===== src/rtl/vga_pkg.sv =====
// vga_pkg: shared phase encoding, default 800x600@60 timing and total-length helpers
package vga_pkg;
  typedef enum logic [1:0] {PH_SYNC, PH_BACK, PH_ACTIVE, PH_FRONT} phase_e;
  localparam int DEF_H_SYNC   = 128;
  localparam int DEF_H_BACK   = 88;
  localparam int DEF_H_ACTIVE = 800;
  localparam int DEF_H_FRONT  = 40;
  localparam int DEF_V_SYNC   = 4;
  localparam int DEF_V_BACK   = 23;
  localparam int DEF_V_ACTIVE = 600;
  localparam int DEF_V_FRONT  = 1;
  function automatic int h_total(int s, int b, int a, int f);
    return s + b + a + f;
  endfunction
  function automatic int v_total(int s, int b, int a, int f);
    return s + b + a + f;
  endfunction
endpackage


===== src/rtl/vga_delay_line.sv =====
// vga_delay_line: enable-gated shift register with reset fill value; DEPTH=0 is a wire
module vga_delay_line
  import vga_pkg::*;
#(
  parameter int WIDTH = 1,
  parameter int DEPTH = 1,
  parameter logic [WIDTH-1:0] RST_VAL = '0
) (
  input  logic             clk,
  input  logic             rst_n,
  input  logic             en,
  input  logic [WIDTH-1:0] din,
  output logic [WIDTH-1:0] dout
);
  generate
    if (DEPTH == 0) begin : g_bypass
      assign dout = din;
    end else begin : g_shift
      logic [WIDTH-1:0] stage [DEPTH];
      // shift one stage per enabled clock; reset refills every stage with the inactive value
      always_ff @(posedge clk or negedge rst_n)
        if (!rst_n) begin
          for (int i = 0; i < DEPTH; i++) stage[i] <= RST_VAL;
        end else if (en) begin
          stage[0] <= din;
          for (int i = 1; i < DEPTH; i++) stage[i] <= stage[i-1];
        end
      assign dout = stage[DEPTH-1];
    end
  endgenerate
endmodule


===== src/rtl/vga_timing_gen.sv =====
// vga_timing_gen: VGA raster counters, phase FSMs, pixel coordinates and delayed syncs
// Optional VGA_TIMING_GEN_FRAME_CNT_EN adds a 16-bit frame counter output.
module vga_timing_gen
  import vga_pkg::*;
#(
  parameter int H_SYNC     = DEF_H_SYNC,
  parameter int H_BACK     = DEF_H_BACK,
  parameter int H_ACTIVE   = DEF_H_ACTIVE,
  parameter int H_FRONT    = DEF_H_FRONT,
  parameter int V_SYNC     = DEF_V_SYNC,
  parameter int V_BACK     = DEF_V_BACK,
  parameter int V_ACTIVE   = DEF_V_ACTIVE,
  parameter int V_FRONT    = DEF_V_FRONT,
  parameter int CNT_W      = 11,
  parameter int SYNC_DELAY = 2,
  parameter bit HS_POL     = 1'b0,
  parameter bit VS_POL     = 1'b0
) (
  input  logic             clk,
  input  logic             rst_n,
  input  logic             pix_en,
  output logic [CNT_W-1:0] x,
  output logic [CNT_W-1:0] y,
  output logic             active,
  output logic             line_start,
  output logic             frame_start,
  output logic             hsync_o,
  output logic             vsync_o,
  output logic             de_o
`ifdef VGA_TIMING_GEN_FRAME_CNT_EN
  ,
  output logic [15:0]      frame_cnt
`endif
);
  localparam int H_TOT = h_total(H_SYNC, H_BACK, H_ACTIVE, H_FRONT);
  localparam int V_TOT = v_total(V_SYNC, V_BACK, V_ACTIVE, V_FRONT);
  localparam logic [CNT_W-1:0] H_E0  = CNT_W'(H_SYNC - 1);
  localparam logic [CNT_W-1:0] H_E1  = CNT_W'(H_SYNC + H_BACK - 1);
  localparam logic [CNT_W-1:0] H_E2  = CNT_W'(H_SYNC + H_BACK + H_ACTIVE - 1);
  localparam logic [CNT_W-1:0] H_E3  = CNT_W'(H_TOT - 1);
  localparam logic [CNT_W-1:0] V_E0  = CNT_W'(V_SYNC - 1);
  localparam logic [CNT_W-1:0] V_E1  = CNT_W'(V_SYNC + V_BACK - 1);
  localparam logic [CNT_W-1:0] V_E2  = CNT_W'(V_SYNC + V_BACK + V_ACTIVE - 1);
  localparam logic [CNT_W-1:0] V_E3  = CNT_W'(V_TOT - 1);
  localparam logic [CNT_W-1:0] H_OFS = CNT_W'(H_SYNC + H_BACK);
  localparam logic [CNT_W-1:0] V_OFS = CNT_W'(V_SYNC + V_BACK);

  function automatic phase_e next_ph(phase_e ph, logic [CNT_W-1:0] c,
                                     logic [CNT_W-1:0] e0, logic [CNT_W-1:0] e1,
                                     logic [CNT_W-1:0] e2, logic [CNT_W-1:0] e3);
    return (ph == PH_SYNC   && c == e0) ? PH_BACK   :
           (ph == PH_BACK   && c == e1) ? PH_ACTIVE :
           (ph == PH_ACTIVE && c == e2) ? PH_FRONT  :
           (ph == PH_FRONT  && c == e3) ? PH_SYNC   : ph;
  endfunction

  logic [CNT_W-1:0] hcnt, vcnt;
  phase_e           hph, vph, hph_n, vph_n;
  logic             h_wrap, v_wrap, on, first_px, hs_raw, vs_raw;

  assign h_wrap   = hcnt == H_E3;
  assign v_wrap   = vcnt == V_E3;
  assign on       = hph == PH_ACTIVE && vph == PH_ACTIVE;
  assign first_px = on && hcnt == H_OFS;

  // phase advance: horizontal every pixel, vertical only on the line wrap
  always_comb begin
    hph_n = next_ph(hph, hcnt, H_E0, H_E1, H_E2, H_E3);
    vph_n = h_wrap ? next_ph(vph, vcnt, V_E0, V_E1, V_E2, V_E3) : vph;
  end

  // raster counters and registered phase state, frozen while pix_en is low
  always_ff @(posedge clk or negedge rst_n)
    if (!rst_n) begin
      hcnt <= '0;
      vcnt <= '0;
      hph  <= PH_SYNC;
      vph  <= PH_SYNC;
    end else if (pix_en) begin
      hcnt <= h_wrap ? '0 : hcnt + 1'b1;
      vcnt <= h_wrap ? (v_wrap ? '0 : vcnt + 1'b1) : vcnt;
      hph  <= hph_n;
      vph  <= vph_n;
    end

  // coordinate/marker/raw sync registers; markers only pulse on enabled cycles
  always_ff @(posedge clk or negedge rst_n)
    if (!rst_n) begin
      x           <= '0;
      y           <= '0;
      active      <= 1'b0;
      line_start  <= 1'b0;
      frame_start <= 1'b0;
      hs_raw      <= ~HS_POL;
      vs_raw      <= ~VS_POL;
    end else begin
      line_start  <= pix_en && first_px;
      frame_start <= pix_en && first_px && vcnt == V_OFS;
      if (pix_en) begin
        x      <= on ? hcnt - H_OFS : '0;
        y      <= on ? vcnt - V_OFS : '0;
        active <= on;
        hs_raw <= hph == PH_SYNC ? HS_POL : ~HS_POL;
        vs_raw <= vph == PH_SYNC ? VS_POL : ~VS_POL;
      end
    end

`ifdef VGA_TIMING_GEN_FRAME_CNT_EN
  // frame counter steps on the same edge that raises frame_start
  always_ff @(posedge clk or negedge rst_n)
    if (!rst_n) frame_cnt <= '0;
    else if (pix_en && first_px && vcnt == V_OFS) frame_cnt <= frame_cnt + 16'd1;
`endif

  vga_delay_line #(
    .WIDTH  (3),
    .DEPTH  (SYNC_DELAY),
    .RST_VAL({~HS_POL, ~VS_POL, 1'b0})
  ) u_dly (
    .clk  (clk),
    .rst_n(rst_n),
    .en   (pix_en),
    .din  ({hs_raw, vs_raw, active}),
    .dout ({hsync_o, vsync_o, de_o})
  );
endmodule


===== config.mk =====
export PLATFORM = ihp-sg13g2
export DESIGN_NAME = vga_timing_gen
export DESIGN_NICKNAME = d
export VERILOG_FILES = /design/src/rtl/vga_pkg.sv /design/src/rtl/vga_delay_line.sv /design/src/rtl/vga_timing_gen.sv
export SDC_FILE = /design/constraint.sdc
export NUM_CORES = 1
export LEC_CHECK = 0
export CORE_UTILIZATION = 50
export DETAILED_ROUTE_END_ITERATION = 12
export DONT_BUFFER_PORTS = 1
export GPL_ROUTABILITY_DRIVEN = 1
export PLACE_DENSITY = 0.7
export SLEW_MARGIN = 20
export SYNTH_ARGS = -nofsm -noshare
export SYNTH_HDL_FRONTEND = slang
export SYNTH_SLANG_ARGS = --single-unit

===== constraint.sdc =====
create_clock -name clk -period 2.75 [get_ports clk]
set_clock_uncertainty 0.1 [all_clocks]
set_input_delay 0.1375 -clock clk [delete_from_list [all_inputs] [get_ports clk]]
set_output_delay 0.1375 -clock clk [all_outputs]
set_load 0.005 [all_outputs]

### Yosys cells after proc, flatten, opt, wreduce, memory -nomap -nowiden

Cells that the tools add are included.

* register bits after elaboration: 59
* input port bits: 3
* output and inout bits: 28
* word-level logic and storage cells: 66

* add/sub/neg operators: 4
* eq/ne operators: 16
* muxes and demuxes: 14
* reductions and logical operators: 19

Operators by type and width (number)
* two-way mux 11 bit: 4
* equality test 11 x 10 -> 1 bit (second input constant): 3
* adder 11 x 1 -> 11 bit (second input constant): 2
* equality test 11 x 5 -> 1 bit (second input constant): 2
* equality test 11 x 8 -> 1 bit (second input constant): 2
* two-way mux 2 bit: 8
* logical AND 1 bit: 12
* equality test 11 bit (second input constant): 1
* equality test 11 x 2 -> 1 bit (second input constant): 1
* equality test 11 x 7 -> 1 bit (second input constant): 1
* subtractor 11 x 5 -> 11 bit (second input constant): 1
* subtractor 11 x 8 -> 11 bit (second input constant): 1
* equality test 2 bit (second input constant): 4
* nonzero test 4 bit: 2
* equality test 2 x 1 -> 1 bit (second input constant): 2
* logical NOT 2 bit: 2
* AND reduction 2 bit: 2
* AND reduction 3 bit: 1
* two-way mux 1 bit: 2

### Logic depth before layout (Yosys ltp)

Gate-level depths: netlist (run 1).

* word-level depth: 6
* mapped depth: 6
* depth with buffers taken out: 5

### Hierarchy

Synthesis (run 1) repeated with hierarchy kept, for this count alone.

* cells, all modules: 304
* area, all modules: 5370.5 µm²

By module, submodules not included
* vga_timing_gen: times used 1, cells an instance 282, area each 4882.4 µm², seq. area each 2596.4 µm²
* vga_delay_line: times used 1, cells an instance 22, area each 488.1 µm², seq. area each 293.9 µm²

### Worst setup path before layout (run 1)

OpenSTA, ideal clock, no wires.

* kind: reg-to-reg
* start: register hcnt[0]
* end: register vcnt[10]
* setup time: 0.124 ns
* arrival: 1.083 ns
* required time: 2.526 ns
* slack: 1.444 ns
* stages on the path, launching flop included: 6
* cell sequence: dfrbpq_1 -> nand4_1 -> nor3_2 -> nand4_1 -> nor2_1 -> xor2_1

* cells in the longest elaborated chain, start to end: 2

Ends and longest elaborated chain
* start: declaration: RTL line vga_timing_gen.sv:57 `logic [CNT_W-1:0] hcnt, vcnt;`
* start signal: assignment: RTL line vga_timing_gen.sv:80 `hcnt <= h_wrap ? '0 : hcnt + 1'b1;`
* equality test 11 bit: RTL line vga_timing_gen.sv:61 `assign h_wrap = hcnt == H_E3;`
* AND reduction 2 bit (no line)
* end signal: assignment: RTL line vga_timing_gen.sv:81 `vcnt <= h_wrap ? (v_wrap ? '0 : vcnt + 1'b1) : vcnt;`
* end: declaration: RTL line vga_timing_gen.sv:57

Every way passes these cells.
A chain may end at the register's enable or synchronous reset.

### Worst setup path in the final report (run 1)

* start: input pix_en
* end: register vcnt[10]

* cells in the longest elaborated chain, start to end: 1

Ends and longest elaborated chain
* start: declaration: RTL line vga_timing_gen.sv:21 `input logic pix_en,`
* AND reduction 2 bit (no line)

Every way passes these cells.

==> results.yml, run 1 <==
place:
  hpwlAfterDp_um: 5840
  gp_congestion: 0.477
  dpl.cell_count: 292
  port_buffers: 0
setup_path:
  startpoint: "pix_en"
  timing_worst_setup_path_type: "primary input to flop"
  crit_arrival_ps: 1920
  endpoint_kind: "flop"
  crit_required_ps: 2860
  r2r-start: "hcnt[0]"
  start_kind: "primary input"
  cp_max_fo: 8
synth:
  yosysWarnings: 1
  syn_area_per_cell_um2: 17.9
  synth_nets: 297
  ys_seq_area_share_pct: 55.0
  ys_types: 29
  synth-main-ff-cell: "dfrbpq_1"
  synth_area_um2: 5260
  synth_cells: 294
  synth-seq-cells: 59
sta:
  worst_slew_pin_slew_ps: 436
  max-slew-margin-rel_pct: 82.6
  drv_slew: 0
  setup_viol_count_final: 0
  fin_crit_ps: 1810
  fin_tns_setup_ps: 0
  clock.fmax_mhz: 553
  hold_slack_ps: 192
  rsz0062_at_grt: "no"
  post-route-period-util_pct: 65.8
  finalHoldViolations: 0
  drv_fanout: 1
floorplan:
  core_area_um2: 10000
  dieArea_um2: 18900
  nWellTaps: 0
  die_x_um: 138
  rows: 26
  io_pins: 31
  start_util_pct: 52.3
  die_h_um: 138
drt:
  dr.pass1.iters: 4
  drt_iter0_markers: 168
  ant_nets: 0
  wl_per_cell_um: 26.3
  metal2Wirelength_um: 4330
  drt_wl_total_um: 8700
  wl_metal3_um: 4140
  routed_via_density: 6.69
  drc: 0
  wl_metal4_um: 214
  num_vias: 2208
global_routing:
  antenna_found_initial: 0
  grt_overflow: 0
  grt_usage_pct: 6.49
  grt_pass1_vias: 2192
  grt_pass1_wl_um: 13900
  grt_max_degree: 60
power:
  switchingPower_w: 0.000446
  leakage_nw: 301
  power.density_nw_per_um2: 391
  netSwitchingFraction_pct: 19.7
  power.share.clock_pct: 30.5
  p_comb_share_pct: 9.5
  power_frac_seq_pct: 60.0
  ir_worst_vdd_mv: 6.15
  p_int_w: 0.00181
worst_hold_path:
  hp-class: "flop to flop"
  hp-start: "u_dly.g_shift.stage[4]"
clock_tree:
  htree_levels: 4
  cts-root-buf: "buf_4"
  cts_setup_buffers: 0
  clock-sinks: 59
  cts_tree: "built"
  clock_path_buffers: 2
  insertion_delay_ps: 330
  cts_buffers: 17
  clk_pin_slew_ps: 30
final_layout:
  fin_cells: 330
  diodes: 0
  final_common_cell: "dfrbpq_1"
  final_cell_mix: "dfrbpq_1, o21ai_1, nand2_1"
  layout.nets: 330
  drive_above_1_share_pct: 6.06
  seqCellArea_um2: 2890
  fillers: 516
  multi_input_area_um2: 2190
  layout-area-overhead-vs-synth_pct: 9.98
outcome:
  run_status: "finished, violations left"
  violations: "fanout limit"
flow_run:
  drv_cap: 0
cells in the mapped netlist, types with 3 or more instances:
library cell / count / area, um^2
a21oi_1: 8 / 72.6
dfrbpq_1: 59 / 2890
a21o_1: 7 / 88.9
buf_1: 12 / 87.1
nor2_1: 18 / 131
xor2_1: 9 / 131
and2_1: 5 / 45.4
nor3_1: 6 / 54.4
and4_1: 3 / 43.5
nor2b_1: 6 / 54.4
o21ai_1: 34 / 308
nand3_1: 13 / 118
nand4_1: 13 / 142
nor4_1: 13 / 142
nand2b_1: 7 / 63.5
xnor2_1: 20 / 290
inv_1: 9 / 49.0
nand2_1: 31 / 225
mux2_1: 7 / 127
stage by stage:
step	cell area (um^2)	utilization, %	worst slack [ps]	power (W)
finish	5780	57.5	941	0.00226
CTS	5690	56.6	920	0.00227
global placement	5220	51.9	1280	0.00155
global route	5780	57.5	805	0.00235
detailed placement	5220	51.9	1220	0.00156
floorplan	5260	-	1440	0.00152
cells by family (layout without fill, tap and decap cells):
| group | count (synthesis) | in the layout | share of synthesized area, % |
|---|---|---|---|
| buf+inv | 23 | 59 | 3.31 |
| flops | 59 | 59 | 55.0 |
| compound gates | 50 | 50 | 9.15 |
| xor+xnor | 29 | 29 | 8.01 |
| mux | 7 | 7 | 2.42 |
| simple gates | 126 | 126 | 22.1 |
path summary, 6_finish.rpt:
path                                      end  slack [ps]  depth (start not counted)
worst max register to register       vcnt[10]        1210                          5
max in group asynchronous             vcnt[5]        1530                          4
worst min register to register  u_dly.dout[1]         190                          2
worst max-delay path                 vcnt[10]         940                          8
worst min-delay path            u_dly.dout[1]         190                          2
min in group asynchronous                y[9]         380                          2
power groups by stage:
stage	sequential [W]	clock [W]	combinational, W
6_report	0.00136	0.000688	0.000215
5_1_grt	0.00137	0.000740	0.000239
4_1_cts	0.00136	0.000699	0.000211
3_5_place_dp	0.00137	0	0.000192
3_3_place_gp	0.00136	0	0.000190
2_1_floorplan	0.00134	0	0.000181
worst max-delay path, stage by stage:
cell and delay, ps:
dlygate4sd3_1 350, buf_1 150, buf_1 200, nand4_1 350
nor3_2 300, nand4_1 210, nor2_1 100, xor2_1 110
sequential cells by signal (all words and copies together), names as in the netlist:
signal	cells
line_start	1
hcnt	11
u_dly.g_shift.stage	3
vph	2
frame_start	1
u_dly.dout	3
y	11
x	11
hs_raw	1
active	1
hph	2
vs_raw	1
vcnt	11
cell type report:
| class | instances | area share [%] |
|---|---|---|
| clock buffer | 17 | 6.78 |
| timing repair buffer | 28 | 3.99 |
| sequential | 59 | 50.0 |
| clock inverter | 5 | 0.471 |
| multi-input combinational | 212 | 37.9 |
| inverter | 9 | 0.847 |
layer usage:
layer   track usage, %  share of wire (%)  vias to the layer above
Metal4          0.0731                2.5                        3
Metal2            15.9                 50                     1002
Metal5               0               0.20                        -
Metal1               -                  -                     1146
Metal3            10.6                 48                       57
what timing repair did:
item | CTS | global route
hold buffers | 3 | 0
gates resized for setup | 0 | 0
hold endpoints to repair | 83 | 0
(Power assumes the default switching activity.)
==> run 2, diff against run 1 <==
- clock period: 2.75 -> 1.73 ns (I/O delays scaled with it)
==> results.yml, run 2 (same netlist as run 1, synthesis figures left out) <==
final_layout:
  final_cell_mix: "dfrbpq_1, o21ai_1, nand2_1"
  seqCellArea_um2: 2890
  utilization_pct: 57.4
  fillers: 543
  layout-area-overhead-vs-synth_pct: 9.70
  fin_cells: 324
  diodes: 0
  final_common_cell: "dfrbpq_1"
  multi_input_area_um2: 2190
  drive_above_1_share_pct: 6.48
  layout.nets: 324
power:
  ir_worst_vdd_mv: 4.14
  leakage_nw: 297
  power.density_nw_per_um2: 620
  p_total_w: 0.00358
global_routing:
  antenna_found_initial: 0
  grt_pass1_wl_um: 13500
  grt_max_degree: 60
  grt_pass1_vias: 2183
  grt_overflow: 0
  grt_usage_pct: 6.28
sta:
  max-slew-margin-rel_pct: 87.4
  rsz0062_at_grt: "no"
  clock.fmax_mhz: 655
  fin_crit_ps: 1530
  post-route-period-util_pct: 88.2
  worst_slew_pin_slew_ps: 315
  setup_viol_count_final: 0
  drv_fanout: 2
  fin_tns_setup_ps: 0
  drv_slew: 0
  finalHoldViolations: 0
worst_hold_path:
  hp-class: "flop to flop"
setup_path:
  endpoint_kind: "flop"
  cpPeakStageDelay_ps: 390
  timing_worst_setup_path_type: "primary input to flop"
  crit_slowest_cell: "dlygate4sd3_1"
  cp_max_fo: 8
  rrSetupSlack_ps: 280
  start_kind: "primary input"
  cp_common_cell: "nand4_1"
  crit_required_ps: 1830
  critPathBufInv: 2
  crit_arrival_ps: 1630
  path_cells: "dlygate4sd3_1 -> buf_1 -> nand4_1 -> nor3_2 -> nand4_1 -> nor2_1 -> xor2_1"
  critPathTopFamily: "simple AND/OR/NAND/NOR gates"
clock_tree:
  cts_tree: "built"
  cts_buffers: 17
  clock_path_buffers: 2
  clock-sinks: 59
  htree_levels: 4
  clk_pin_slew_ps: 30
  post_cts_resized: 0
  insertion_delay_ps: 330
  cts-root-buf: "buf_4"
outcome:
  violations: "fanout limit"
  run_status: "finished, violations left"
floorplan:
  rows: 26
  die_h_um: 138
  start_util_pct: 52.3
  nWellTaps: 0
  core_area_um2: 10000
  dieArea_um2: 18900
  die_x_um: 138
  io_pins: 31
drt:
  ant_nets: 0
  num_vias: 2164
  drc: 0
  routed_via_density: 6.68
  wl_metal3_um: 3910
  drt_iter0_markers: 142
  top_layer: "Metal4"
  dr.pass1.iters: 4
  metal2Wirelength_um: 4360
  wl_per_cell_um: 25.9
  drt_wl_total_um: 8400
  wl_metal4_um: 127
flow_run:
  drv_cap: 0
place:
  gp_congestion: 0.490
  port_buffers: 0
  hpwlAfterDp_um: 6090
  dpl.cell_count: 296
-- run 2: cell types whose count changed in the layout (fill, tap and decap cells not counted) --
cell,previous run,this run
buf_16,0,1
buf_1,25,19
dlygate4sd3_1,3,2
-- run 2: final cells by class --
type                            count  share of cell area, %
Clock buffer                       17                   6.80
Clock inverter                      5                  0.472
Inverter                            9                  0.850
Multi-Input combinational cell    212                   38.0
Sequential cell                    59                   50.1
Timing Repair Buffer               22                   3.74
-- run 2: through the flow --
step	instance area, um^2	worst slack [ps]	hold WS, ps
6_report	5770	204	193
5_1_grt	5770	36.8	211
2_1_floorplan	5260	424	83.5
3_5_place_dp	5250	295	74.0
3_3_place_gp	5250	361	74.0
4_1_cts	5680	38.0	-199
-- run 2: per-layer routing --
| metal | track usage (%) | vias to the layer above |
|---|---|---|
| Metal2 | 15.6 | 994 |
| Metal5 | 0 | - |
| Metal4 | 0 | 0 |
| Metal1 | - | 1134 |
| Metal3 | 10.2 | 36 |
-- run 2: tightest hold or removal path: stages (launching register included) --
cell and delay, ps:
dfrbpq_1 180, nand2_1 40, o21ai_1 40
-- run 2: power by group --
part	switching, W	internal (W)
clock	0.000371	0.000703
combinational	0.000197	0.000150
sequential	0.000123	0.00203
-- run 2: repair_timing --
action,CTS,global route
hold buffers,1,2
endpoints found under the hold margin,87,59
setup buffers,0,0
endpoints found under the setup margin,0,0
-- run 2: worst paths after layout --
check,cells after the start,end,from
max reg2reg,5,vcnt[10],hcnt[0]
min,2,u_dly.dout[1],u_dly.g_shift.stage[4]
max,7,vcnt[10],pix_en
max in group asynchronous,2,hcnt[4],rst_n
min in group asynchronous,2,hcnt[5],rst_n
min reg2reg,2,u_dly.dout[1],u_dly.g_shift.stage[4]
==> run 3, diff against run 2 <==
- PLACE_DENSITY: 0.7 -> 0.68
==> results.yml, run 3 (same netlist as run 1, synthesis figures left out) <==
power:
  power.density_nw_per_um2: 623
  leakage_nw: 298
  ir_worst_vdd_mv: 14.4
  p_total_w: 0.00360
drt:
  ant_nets: 0
  metal2Wirelength_um: 4480
  top_layer: "Metal4"
  routed_via_density: 6.54
  wl_metal4_um: 96
  wl_metal3_um: 3960
  drc: 0
  drt_wl_total_um: 8530
  wl_per_cell_um: 26.3
  num_vias: 2118
  drt_iter0_markers: 99
  dr.pass1.iters: 4
final_layout:
  layout-area-overhead-vs-synth_pct: 9.91
  drive_above_1_share_pct: 7.41
  final_cell_mix: "dfrbpq_1, o21ai_1, nand2_1"
  diodes: 0
  final_common_cell: "dfrbpq_1"
  layout.nets: 324
sta:
  fin_ws_ps: 147
  finalHoldViolations: 0
  clock.fmax_mhz: 632
  worst_slew_pin_slew_ps: 310
  drv_fanout: 2
  max-slew-margin-rel_pct: 87.6
  rsz0062_at_grt: "no"
  hold_slack_ps: 190
  post-route-period-util_pct: 91.5
  setup_viol_count_final: 0
  drv_slew: 0
  fin_crit_ps: 1580
  fin_tns_setup_ps: 0
worst_hold_path:
  hp-class: "flop to flop"
  hold_depth: 2
global_routing:
  antenna_found_initial: 0
  grt_pass1_wl_um: 13900
  grt_overflow: 0
  grt_usage_pct: 6.52
  grt_max_degree: 60
  grt_pass1_vias: 2256
setup_path:
  start_kind: "primary input"
  endpoint_kind: "flop"
  timing_worst_setup_path_type: "primary input to flop"
  cp_max_fo: 8
  r2r_cells: 6
  crit_arrival_ps: 1690
  crit_required_ps: 1830
clock_tree:
  clk_pin_slew_ps: 30
  cts_buffers: 17
  htree_levels: 4
  clock_path_buffers: 2
  clock-sinks: 59
  insertion_delay_ps: 330
  cts_tree: "built"
  cts-root-buf: "buf_4"
place:
  gp_congestion: 0.488
  place_worst_setup_slack_ps: 323
  port_buffers: 0
  hpwlAfterDp_um: 6010
floorplan:
  rows: 26
  io_pins: 31
  die_h_um: 138
  die_x_um: 138
  start_util_pct: 52.3
  core_area_um2: 10000
  dieArea_um2: 18900
  nWellTaps: 0
flow_run:
  drv_cap: 0
outcome:
  run_status: "finished, violations left"
  violations: "fanout limit"
-- run 3: cell type report --
class | instances | area, um^2
Clock buffer | 17 | 392
Clock inverter | 5 | 27.2
Fill cell | 535 | 4270
Inverter | 9 | 49.0
Multi-Input combinational cell | 212 | 2190
Sequential cell | 59 | 2890
Timing Repair Buffer | 22 | 227
-- run 3: worst paths after layout --
check	start	endpoint	slack [ps]
min in group asynchronous	rst_n	hcnt[1]	340
max reg2reg	hcnt[0]	vcnt[9]	310
max in group asynchronous	rst_n	vcnt[5]	1140
min	u_dly.g_shift.stage[5]	u_dly.dout[2]	190
max	pix_en	vcnt[9]	150
min reg2reg	u_dly.g_shift.stage[5]	u_dly.dout[2]	190
-- run 3: power breakdown --
part	total, W	switching (W)	internal, W
clock network	0.00109	0.000390	0.000703
registers	0.00216	0.000127	0.00203
logic	0.000344	0.000194	0.000150
-- run 3: worst max-delay path: stages --
cell,delay [ps]
dlygate4sd3_1,350
buf_1,150
buf_2,170
nand4_1,140
buf_1,150
nor3_2,220
nand4_1,210
xnor2_1,150
nor2_1,70
-- run 3: through the flow --
step | util (%) | cell area, um^2 | std cells
floorplan | - | 5260 | 294
global placement | 52.2 | 5250 | 295
detailed placement | 52.2 | 5250 | 295
CTS | 56.6 | 5680 | 318
global route | 57.5 | 5780 | 324
finish | 57.5 | 5780 | 324
-- run 3: what timing repair did --
item / 4_1_cts / 5_1_grt
endpoints found under the setup margin: 0 / 2
resized for setup: 0 / 1
hold buffers: 1 / 2
hold endpoints to repair: 84 / 59
setup buffers: 0 / 0
-- run 3: routing by layer --
metal / GRT usage [%] / vias to the layer above
Metal1: - / 1128
Metal2: 15.8 / 969
Metal3: 10.7 / 21
Metal4: 0.0975 / 0
Metal5: 0 / -
